<file path="config.mk">
export PLATFORM = asap7
export DESIGN_NAME = decodificador_secded_pipe
export DESIGN_NICKNAME = d
export VERILOG_FILES = /design/src/rtl/decodificador_secded_pipe.sv
export SDC_FILE = /design/constraint.sdc
export NUM_CORES = 1
export LEC_CHECK = 0
export BUFFER_PORTS_ARGS = -buffer_cell BUFx3_ASAP7_75t_R
export CORE_UTILIZATION = 52
export CORNER = BC
export DETAILED_ROUTE_END_ITERATION = 10
export PLACE_DENSITY = 0.92
export REMOVE_ABC_BUFFERS = 1
export SYNTH_ARGS = -nofsm -noshare
export SYNTH_HDL_FRONTEND = slang
export SYNTH_SLANG_ARGS = --single-unit
</file>
<file path="constraint.sdc">
# times in ps, capacitances in fF
create_clock -name clk -period 210 [get_ports clk]
set_clock_uncertainty 15 [all_clocks]
set_input_delay 42 -clock clk [delete_from_list [all_inputs] [get_ports clk]]
set_output_delay 42 -clock clk [all_outputs]
set_load 1 [all_outputs]
</file>
<file path="src/rtl/decodificador_secded_pipe.sv">
// Two-stage pipelined SECDED (extended Hamming) decoder with valid/ready handshake.
// Optional saturating error counters are built only when SECDED_CONTADORES_EN is defined.
module decodificador_secded_pipe #(
  parameter int DATA_W = 4,
  parameter int PAR_W  = 3,
  parameter int CNT_W  = 8
) (
  input  logic                    clk,
  input  logic                    rst,
  input  logic [DATA_W+PAR_W:0]   palabra_in,
  input  logic                    in_valid,
  output logic                    in_ready,
  output logic [DATA_W-1:0]       dato_out,
  output logic [1:0]              estado_err,
  output logic [PAR_W-1:0]        pos_error,
  output logic                    out_valid,
  input  logic                    out_ready,
  input  logic                    cnt_clr,
  output logic [CNT_W-1:0]        cnt_simple,
  output logic [CNT_W-1:0]        cnt_doble
);

  localparam int N = DATA_W + PAR_W + 1;

  localparam logic [1:0] ERR_NONE   = 2'b00;
  localparam logic [1:0] ERR_SINGLE = 2'b01;
  localparam logic [1:0] ERR_GLOB   = 2'b10;
  localparam logic [1:0] ERR_DOUBLE = 2'b11;

  function automatic logic [PAR_W-1:0] syndrome(input logic [N-1:0] cw);
    logic [PAR_W-1:0] s;
    s = '0;
    for (int k = 1; k < N; k++)
      if (cw[k]) s ^= PAR_W'(k);
    return s;
  endfunction

  // Data bits live at the non-power-of-2 positions; the first one found lands in d0.
  function automatic logic [DATA_W-1:0] extract(input logic [N-1:0] cw);
    logic [DATA_W-1:0] d;
    d = '0;
    for (int k = 1; k < N; k++)
      if ((k & (k - 1)) != 0) d = {cw[k], d[DATA_W-1:1]};
    return d;
  endfunction

  logic             v1, v2, rdy2;
  logic [N-1:0]     cw1;
  logic [PAR_W-1:0] syn1;
  logic             glob1;

  assign rdy2      = !v2 || out_ready;
  assign in_ready  = !v1 || rdy2;
  assign out_valid = v2;

  // NOTE: sequential state uses non-blocking assignments so every register samples pre-edge values.
  always_ff @(posedge clk or posedge rst) begin
    if (rst) begin
      v1    <= 1'b0;
      cw1   <= '0;
      syn1  <= '0;
      glob1 <= 1'b0;
    end else if (in_ready) begin
      v1 <= in_valid;
      if (in_valid) begin
        cw1   <= palabra_in;
        syn1  <= syndrome(palabra_in);
        glob1 <= ^palabra_in;
      end
    end
  end

  logic [1:0]        est_c;
  logic [DATA_W-1:0] dato_c;

  // NOTE: every always_comb output gets a default first, so no path can infer a latch.
  always_comb begin
    est_c  = ERR_NONE;
    dato_c = extract(cw1);
    if (syn1 == '0) begin
      est_c = glob1 ? ERR_GLOB : ERR_NONE;
    end else if (int'(syn1) > N - 1 || !glob1) begin
      est_c = ERR_DOUBLE;
    end else begin
      est_c  = ERR_SINGLE;
      dato_c = extract(cw1 ^ (N'(1) << syn1));
    end
  end

  always_ff @(posedge clk or posedge rst) begin
    if (rst) begin
      v2         <= 1'b0;
      dato_out   <= '0;
      estado_err <= ERR_NONE;
      pos_error  <= '0;
    end else if (rdy2) begin
      v2 <= v1;
      if (v1) begin
        dato_out   <= dato_c;
        estado_err <= est_c;
        pos_error  <= syn1;
      end
    end
  end

`ifdef SECDED_CONTADORES_EN
  logic xfer;
  assign xfer = v2 && out_ready;

  // Clear has priority over a simultaneous increment; both counters stick at all-ones.
  always_ff @(posedge clk or posedge rst) begin
    if (rst) begin
      cnt_simple <= '0;
      cnt_doble  <= '0;
    end else if (cnt_clr) begin
      cnt_simple <= '0;
      cnt_doble  <= '0;
    end else if (xfer) begin
      if ((estado_err == ERR_SINGLE || estado_err == ERR_GLOB) && cnt_simple != '1)
        cnt_simple <= cnt_simple + CNT_W'(1);
      if (estado_err == ERR_DOUBLE && cnt_doble != '1)
        cnt_doble <= cnt_doble + CNT_W'(1);
    end
  end
`else
  logic unused_cnt_clr;
  assign unused_cnt_clr = cnt_clr;
  assign cnt_simple     = '0;
  assign cnt_doble      = '0;
`endif

endmodule

</file>
Word-level counts from Yosys, hierarchy flattened --
Index checks and enable logic that the tools add are counted. Widths: inputs -> output; s select.
Operators by class: shift operators 1, multiplexer cells 24, bitwise logic cells 7, reductions and logical operators 8
Operators by type and width (count):
- $mux 3 | 16
- $mux 2 | 5
- $mux 4 | 2
- $reduce_xor 8->1 | 1
- $shl 1x3->8 const A | 1
- $xor 8x8->8 | 1
- $not 2->2 | 3
- $reduce_and 2->1 | 2
- $logic_not 3->1 | 1
- $not 3->3 | 1
- $logic_not 1->1 | 2
- $logic_or 1x1->1 | 2
- $not 1->1 | 2
- $mux 1 | 1
Word-level totals: bits in registers 23, input port bits 13, output and inout port bits 27, word-level logic and storage cells 48

Depth between registers and ports, before layout --
Gate-level depths: netlist of the first run.
depth after elaboration 26, depth in mapped cells 7, mapped depth without buffers 4

Worst setup path after synthesis of the first run --
Ideal clock, no wire load.
path type register -> register, from register v1, to register glob1, library setup time 14.7 ps, data arrival time 137.9 ps, required time 180.3 ps, path slack 42.5 ps, cell stages (with the launch flop) 7, buffers on the path 3, clock period less this slack 167.5 ps, cell sequence DFFASRHQNx1 > BUFx6f > OR3x1 > BUFx6f > NAND2x2 > BUFx6f > OA21x2
Between the ends: cells in the longest elaborated chain, start to end 3
RTL lines:
- from (decl) | line 47 | logic v1, v2, rdy2;
- from (signal assigned) | line 64 | v1 <= in_valid;
- $logic_not 1->1 | line 53 | assign in_ready = !v1 || rdy2;
- $logic_or 1x1->1 | line 53
- via in_ready | line 12 | output logic in_ready,
- $reduce_and 2->1 (no source line)
- to (signal assigned) | line 68 | glob1 <= ^palabra_in;
- to (decl) | line 50 | logic glob1;
The timed path passes the listed nets, and every way through them passes these cells. A chain may end at the register's enable or synchronous reset.

Worst setup path in the final report of the first run --
from register v2 (netlist: out_valid), to output in_ready
Between the ends: cells in the longest elaborated chain, start to end 3
RTL lines:
- from (decl) | line 47
- from (signal assigned) | line 97 | v2 <= v1;
- $logic_not 1->1 | line 52 | assign rdy2 = !v2 || out_ready;
- $logic_or 1x1->1 | line 52
- $logic_or 1x1->1 | line 53
- to (decl) | line 12
Every way passes these cells.

==> results.toml, run 1 <==
[yosys]
synth_area_leader_cell = "DFFASRHQNx1"
post_synth_main_area_contributors = "DFFASRHQNx1, XNOR2x2, OA21x2"
synth_seq_cells = 19
synth.avg_cell_area_um2 = 0.140
post_synth_num_cell_types = 19
sequential_to_total_area_share_from_yosys_stat_pct = 43.4
synth_cells = 118
post_synth_fa_ha_maj_area_fraction_pct = 0
synth_comb_area_leader = "XOR/XNOR gates"
synthXorXnorAreaFrac_pct = 15.5
synth_compound_gate_area_share_pct = 12.4
synth_simple_gate_area_share_pct = 14.1
synthesis.yosys.warnings = 1
synth.cell_area_um2 = 16.6
synthDominantCellAreaShare_pct = 43.4

[sta]
layout_worst_path_cycle_share_pct = 96.7
achievable-frequency_ghz = 4.93
setup_viol = 0
layout_setup_ws_ps = 7.01
finalHoldViolCount = 0
worst_slew_margin_rel_pct = 65.8
tightest_slew_ps = 109
min_period_ps = 203
final_max_slew_viol_count = 0
grt_setup_unrepaired = "false"
worst_hold_slack_ps = 5.22
tns_ps = 0

[grt]
grt_pass1_wl_um = 409
grtUsageTotal_pct = 5.55
globalRoute.totalOverflow = 0
first_global_vias = 1014
grt_max_degree = 20

[cells_and_area]
finish.utilization_pct = 65.6
antenna_cells = 0
final_nets = 173
fin_area_um2 = 19.9
final_layout_size_suffix_gt1_share_pct = 40.3
area_grow_syn2layout_pct = 20.1
finish.cell_count_without_fillers = 199

[clocking]
clockRootBuffer = "BUFx2"
cts_tree = "built"
worst_skew_pair.late_latency_ps = 34
cts_num_sinks = 19
cts_max_path_buffers = 2
worst_setup_hold_path_clk_slew_ps = 22
htreeDepth = 1
cts_made_buffers = 3
post-cts-setup-buffers = 0

[drt]
route.detailed.drc = 0
antenna_violating_nets_remaining = 0
vias_per_cell = 4.99
wl_m3_um = 120
dr.pass1.iters = 2
route.vias.total = 994
drt_iter0_drc = 6
routedWlPerCell_um = 1.23
detail_route.wirelength.m2_um = 73
m4_wl_post_dr_um = 36
postRouteWirelength_um = 245

[place]
routabilityCongestion = 0.471
post_place_cells = 194
dpl-instance-area_um2 = 19.5
port_buffers = 22
dp.final_hpwl_um = 211
dp_slack_ps = 33.6

[power_and_ir_drop]
clock_power_share_pct = 14.8
vdd_ir_drop_max_uv = 12800
power.total_mw = 0.440
share_seq_of_total_power_pct = 42.9
power_per_cell_area_nw_per_um2 = 22100
p_int_mw = 0.305
power.static_leakage_nw = 10.5
power_switching_share_pct = 30.6
switchingPower_mw = 0.135
power.share.combinational_pct = 42.3

[die]
starting_utilization_of_the_core_area_pct = 54.7
floorplan.die_area_um2 = 58.5
die_w_um = 7.65
row_count = 20
chipHeight_um = 7.65
boundaryPins = 40
placeableCoreArea_um2 = 30.3

[critical_path]
cp.arrival_ps = 146
worstRegToRegCells = 4
timing.critical_path.fanout_max = 6
required_ps = 153
start_kind = "register"
critPathKind = "register to primary output"
crit_path_end_kind = "primary output"
ff2ff_setup_slack_ps = 37

[hold_path]
hold-path-cell-count = 3
min-delay-path-class = "input pin to register"

[outcome]
result_of_the_run = "finished clean"

[job]
max_cap_viol_count = 0
[cells in the final DEF (no fill, tap or decap)]
cell type / instances
NAND2x2: 1
AND2x2: 4
XNOR2x2: 9
AND3x1: 1
OAI21x1: 1
TIELOx1: 16
OR3x1: 3
OR3x2: 1
NOR2x1: 2
AO21x1: 7
OA21x2: 13
TIEHIx1: 19
BUFx3: 23
BUFx2: 5
NAND2x1: 8
OR2x4: 1
XOR2x2: 7
INVx1: 15
OR4x1: 4
DFFASRHQNx1: 19
[worst paths after layout]
kind | start | end
max | out_valid | in_ready
min | in_valid | v1
max reg2reg | out_valid | estado_err[0]
min reg2reg | out_valid | out_valid
max in group asynchronous | rst | cw1[6]
min in group asynchronous | rst | pos_error[2]
[routing by layer]
metal / global-route usage [%] / part of all wire [%]
M7: 0 / 0
M4: 3.25 / 15
M3: 11.3 / 49
M6: 0 / 0
M5: 3.61 / 5.7
M2: 9.33 / 30
[sequential cells by signal, summed over array words and instances (netlist names)]
name        flops
cw1             4
dato_out        4
pos_error       3
syn1            3
estado_err      2
glob1           1
out_valid       1
v1              1
[cell type report]
| cell class | count | area, um2 |
|---|---|---|
| flip-flops and latches | 19 | 7.20 |
| well taps | 40 | 1.17 |
| tie cells | 35 | 1.53 |
| inverters | 15 | 0.656 |
| multi-input cells | 62 | 6.97 |
| clock buffers | 4 | 0.292 |
| repair buffers | 24 | 2.08 |
| fillers | 167 | 10.4 |
[synthesized netlist by cell type]
cell type / number
INVx1: 15
OR3x1: 4
TIEHIx1: 1
DFFASRHQNx1: 19
XOR2x2: 7
BUFx2: 17
XNOR2x2: 9
TIELOx1: 1
AND3x1: 1
NAND2x1: 8
BUFx6f: 3
NAND2x2: 1
NOR2x1: 2
OA21x2: 13
OAI21x1: 1
AND2x2: 4
OR4x1: 4
AO21x1: 7
OR2x4: 1
[power by group through the flow]
stage / clock (mW) / sequential (mW) / combinational [mW]
2_1_floorplan: 0 / 0.191 / 0.137
6_report: 0.0653 / 0.189 / 0.186
4_1_cts: 0.0658 / 0.189 / 0.187
5_1_grt: 0.0703 / 0.190 / 0.194
3_5_place_dp: 0 / 0.192 / 0.186
3_3_place_gp: 0 / 0.191 / 0.183
[worst max-delay path, cell delays in order (launching register included)]
cell and delay [ps]:
DFFASRHQNx1 56, OR3x2 38, BUFx3 18
[logic make-up after synthesis]
logic type	count (synthesis)
buffers and inverters	35
AND/OR/NAND/NOR	25
AO/OA/AOI/OAI	21
flip-flops	19
XOR/XNOR	16
other	2
[timing repair]
item	4_1_cts	5_1_grt
setup endpoints to repair	0	1
hold buffers	1	0
resized for setup	0	1
hold endpoints to repair	1	0
(Power assumes the default switching activity.)
==> run 2: changes to the inputs <==
--- a/config.mk
+++ b/config.mk
@@ -6,10 +6,11 @@
 export NUM_CORES = 1
 export LEC_CHECK = 0
 export BUFFER_PORTS_ARGS = -buffer_cell BUFx3_ASAP7_75t_R
-export CORE_UTILIZATION = 52
+export CORE_UTILIZATION = 40
 export CORNER = BC
 export DETAILED_ROUTE_END_ITERATION = 10
-export PLACE_DENSITY = 0.92
+export MAX_ROUTING_LAYER = M5
+export PLACE_DENSITY = 0.77
 export REMOVE_ABC_BUFFERS = 1
 export SYNTH_ARGS = -nofsm -noshare
 export SYNTH_HDL_FRONTEND = slang
==> run 2 against run 1 <==
Effect of this change: worst hold slack gained 1.0 ps; power is 0.10% lower; critical endpoint unchanged; routed wire length up 0.41%; highest routed layer unchanged; die area is 22% higher; non-clock buffer count unchanged; worst setup slack better by 2.1 ps; critical path type unchanged; count of clock-buffer cells in the layout is the same; core utilization down 15 points.
==> results.toml, run 2 (same netlist as run 1, synthesis figures left out) <==
[place]
port_buffers = 22
routabilityCongestion = 0.506
dp.final_hpwl_um = 207

[power_and_ir_drop]
vdd_ir_drop_max_uv = 4120
power.static_leakage_nw = 10.5
power_per_cell_area_nw_per_um2 = 21900
power.total_mw = 0.440

[die]
placeableCoreArea_um2 = 39.6
boundaryPins = 40
row_count = 23
chipHeight_um = 8.44
starting_utilization_of_the_core_area_pct = 41.9
floorplan.die_area_um2 = 71.2
die_w_um = 8.44

[critical_path]
critPathKind = "register to primary output"
cp.arrival_ps = 144
crit_path_end_kind = "primary output"
slowest_delay_ps = 55
required_ps = 153
timing.critical_path.fanout_max = 6
critical-path-slowest-cell = "DFFASRHQNx1"
worstRegToRegCells = 3
start_kind = "register"
timing.critical_path.cells = "OR3x2 -> BUFx3"

[sta]
min_period_ps = 201
setup_viol = 0
grt_setup_unrepaired = "false"
layout_worst_path_cycle_share_pct = 95.7
finalHoldViolCount = 0
achievable-frequency_ghz = 4.98
worst_slew_margin_rel_pct = 63.6
tns_ps = 0
final_max_slew_viol_count = 0
tightest_slew_ps = 116
worst_hold_slack_ps = 6.21

[clocking]
htreeDepth = 1
cts_made_buffers = 3
clockRootBuffer = "BUFx2"
post-cts-setup-buffers = 0
cts_tree = "built"
cts_max_path_buffers = 2
worst_setup_hold_path_clk_slew_ps = 22
cts_num_sinks = 19
worst_skew_pair.late_latency_ps = 33

[cells_and_area]
final_nets = 173
biggestRegsByFlops = "cw1 x4, dato_out x4"
area_grow_syn2layout_pct = 21.1
antenna_cells = 0
final_layout_size_suffix_gt1_share_pct = 40.3
mostFrequentLayoutCells = "BUFx3, DFFASRHQNx1, TIEHIx1"
final_common_cell = "BUFx3"

[drt]
route.vias.total = 956
vias_per_cell = 4.66
routedWlPerCell_um = 1.20
drt_iter0_drc = 14
antenna_violating_nets_remaining = 0
postRouteWirelength_um = 246
route.detailed.drc = 0
dr.pass1.iters = 2

[outcome]
result_of_the_run = "finished clean"

[grt]
grt_pass1_wl_um = 417
first_global_vias = 1008
grtUsageTotal_pct = 6.11
grt_max_degree = 20
globalRoute.totalOverflow = 0

[job]
max_cap_viol_count = 0

[hold_path]
hold-path-cell-count = 3
min-delay-path-class = "input pin to register"
-- run 2: cell counts in the layout (fill, tap and decap cells not counted) --
No cell type changed its count.
-- run 2: path summary, 6_finish.rpt --
path	startpoint	to	slack, ps
worst min register to register	out_valid	out_valid	30
max in group asynchronous	rst	dato_out[2]	143
worst max-delay path	out_valid	in_ready	9
min in group asynchronous	rst	dato_out[3]	15
worst min-delay path	in_valid	v1	6
worst max register to register	out_valid	glob1	38
-- run 2: layer usage --
| metal | vias up | share of wire [%] | wire length (um) | global-route usage (%) |
|---|---|---|---|---|
| M7 | - | 0 | 0 | - |
| M6 | 0 | 0 | 0 | - |
| M5 | 0 | 7.7 | 19 | 2.58 |
| M4 | 20 | 7.7 | 19 | 1.44 |
| M3 | 49 | 48 | 118 | 9.54 |
| M2 | 490 | 36 | 89 | 9.38 |
| M1 | 397 | - | - | - |
-- run 2: final cells by class --
class	count	area (um2)
fill	225	19.5
inverter	15	0.656
sequential	19	7.20
tap	46	1.34
tie	35	1.53
clock buffer	4	0.292
multi-input combinational	62	6.97
timing repair buffer	24	2.08
-- run 2: through the flow --
step | instances | setup slack (ps) | utilization, % | area, um2
floorplan | 131 | 32.8 | - | 16.3
global placement | 200 | 35.5 | 49.8 | 19.7
detailed placement | 200 | 33.8 | 49.8 | 19.7
CTS | 205 | 3.14 | 50.7 | 20.1
global route | 205 | 5.44 | 50.7 | 20.1
finish | 205 | 9.10 | 50.7 | 20.1
-- run 2: worst max-delay path, delay by kind of cell (launching register included) --
family / cells / cell delay, ps
buf+inv: 1 / 18
flops: 1 / 55
simple gates: 1 / 38
-- run 2: what timing repair did --
| item | 4_1_cts | 5_1_grt |
|---|---|---|
| gates resized for setup | 0 | 1 |
| endpoints found under the hold margin | 1 | 0 |
| setup endpoints to repair | 0 | 1 |
| hold buffers | 1 | 0 |
-- run 2: where the power goes --
group | switching, mW | internal, mW
registers | 0.0218 | 0.167
clock network | 0.0399 | 0.0255
logic | 0.0725 | 0.113
total | 0.134 | 0.305
==> run 3: changes to the inputs <==
--- a/config.mk
+++ b/config.mk
@@ -10,7 +10,7 @@
 export CORNER = BC
 export DETAILED_ROUTE_END_ITERATION = 10
 export MAX_ROUTING_LAYER = M5
-export PLACE_DENSITY = 0.77
+export PLACE_DENSITY = 0.74
 export REMOVE_ABC_BUFFERS = 1
 export SYNTH_ARGS = -nofsm -noshare
 export SYNTH_HDL_FRONTEND = slang
==> run 3 against run 2 <==
Effect of this change: final area up 0.80%; count of clock-buffer cells in the layout stayed put; die area stayed put; critical path depth stayed put; first-iteration DRC count rose by 71%; sequential share of layout area decreased by 0.28 points; worst setup slack got worse by 1.2 ps; routed wire length down 4.1%; global-route usage is 0.35 points lower; worst hold slack got worse by 0.65 ps; register-to-register slack about the same; critical endpoint unchanged; largest cell class unchanged; highest routed layer unchanged.
==> results.toml, run 3 (same netlist as run 1, synthesis figures left out) <==
[drt]
antenna_violating_nets_remaining = 0
dr.pass1.iters = 2
vias_per_cell = 4.62
postRouteWirelength_um = 236
wl_m3_um = 105
m4_wl_post_dr_um = 25
drt_iter0_drc = 24
detail_route.wirelength.m2_um = 88
route.detailed.drc = 0
routedWlPerCell_um = 1.15
route.vias.total = 948

[die]
boundaryPins = 40
chipHeight_um = 8.44
placeableCoreArea_um2 = 39.6
floorplan.die_area_um2 = 71.2
die_w_um = 8.44
row_count = 23
starting_utilization_of_the_core_area_pct = 41.9

[cells_and_area]
final_layout_size_suffix_gt1_share_pct = 40.3
area_grow_syn2layout_pct = 22.1
final_nets = 173
antenna_cells = 0
final_common_cell = "BUFx3"
mostFrequentLayoutCells = "BUFx3, DFFASRHQNx1, TIEHIx1"
fillers = 220
biggestRegsByFlops = "cw1 x4, dato_out x4"

[sta]
achievable-frequency_ghz = 4.95
finalHoldViolCount = 0
setup_viol = 0
tightest_slew_ps = 112
final_max_slew_viol_count = 0
min_period_ps = 202
grt_setup_unrepaired = "false"
worst_slew_margin_rel_pct = 64.9
layout_setup_ws_ps = 7.93
layout_worst_path_cycle_share_pct = 96.2
tns_ps = 0

[critical_path]
timing.critical_path.fanout_max = 6
required_ps = 153
start_kind = "register"
cp.arrival_ps = 145
critPathKind = "register to primary output"
crit_path_end_kind = "primary output"

[clocking]
cts_num_sinks = 19
htreeDepth = 1
cts_tree = "built"
cts_made_buffers = 3
cts_max_path_buffers = 2
clockRootBuffer = "BUFx2"
worst_skew_pair.late_latency_ps = 33
worst_setup_hold_path_clk_slew_ps = 24

[grt]
grt_max_degree = 20
grtUsageTotal_pct = 5.77
first_global_vias = 946
globalRoute.totalOverflow = 0
grt_pass1_wl_um = 389

[power_and_ir_drop]
power.static_leakage_nw = 10.6
power_per_cell_area_nw_per_um2 = 23000
vdd_ir_drop_max_uv = 5260

[place]
dp_slack_ps = 33.9
routabilityCongestion = 0.513
dp.final_hpwl_um = 206
port_buffers = 22

[outcome]
result_of_the_run = "finished clean"

[job]
max_cap_viol_count = 0

[hold_path]
min-delay-path-class = "input pin to register"
-- run 3: cell count changes in the layout (fill, tap and decap cells not counted) --
cell,before,now
BUFx12,0,1
BUFx2,5,4
-- run 3: worst paths after layout --
path                                from          end  slack (ps)  cells after the start
setup / recovery               out_valid     in_ready           8                      2
hold / removal             palabra_in[6]       cw1[6]           6                      2
setup reg to reg               out_valid        glob1          39                      3
hold reg to reg                out_valid    out_valid          30                      1
max in group asynchronous            rst      syn1[2]         145                      2
min in group asynchronous            rst  dato_out[1]          15                      2
-- run 3: layout make-up --
type	instances	area (um2)	area share [%]
Timing Repair Buffer	24	2.08	10.3
Multi-Input combinational cell	62	6.97	34.4
Sequential cell	19	7.20	35.6
Tap cell	46	1.34	6.63
Tie cell	35	1.53	7.56
Clock buffer	4	0.452	2.23
Inverter	15	0.656	3.24
-- run 3: timing repair --
action / in CTS / in global routing
endpoints found under the setup margin: 0 / 1
endpoints found under the hold margin: 1 / 0
setup buffers: 0 / 0
gates resized for setup: 0 / 1
hold buffers: 1 / 0
-- run 3: stage by stage --
stage / instances / util (%) / area (um2) / hold WS (ps) / power, mW
3_5_place_dp: 200 / 49.8 / 19.7 / 29.7 / 0.378
5_1_grt: 205 / 51.1 / 20.2 / 3.33 / 0.484
2_1_floorplan: 131 / - / 16.3 / 22.7 / 0.328
3_3_place_gp: 200 / 49.8 / 19.7 / 28.7 / 0.375
4_1_cts: 205 / 51.1 / 20.2 / 4.66 / 0.470
6_report: 205 / 51.1 / 20.2 / 5.56 / 0.466
-- run 3: power by group --
group | total, mW | leakage (nW) | switching (mW) | internal (mW)
Clock | 0.0936 | 0.359 | 0.0422 | 0.0515
Combinational | 0.184 | 7.97 | 0.0710 | 0.113
Sequential | 0.188 | 2.32 | 0.0217 | 0.167
Total | 0.466 | 10.6 | 0.135 | 0.331
-- run 3: per-layer routing --
layer | global-route usage (%) | up-vias | part of all wire [%]
M7 | - | - | 0
M4 | 1.98 | 20 | 11
M3 | 8.62 | 46 | 44
M6 | - | 0 | 0
M1 | - | 397 | -
M2 | 8.50 | 485 | 37
M5 | 2.71 | 0 | 7.2
-- run 3: worst max-delay path, cell delays in order, from the launching register on --
cell	delay [ps]
DFFASRHQNx1	55
OR3x2	39
BUFx3	18
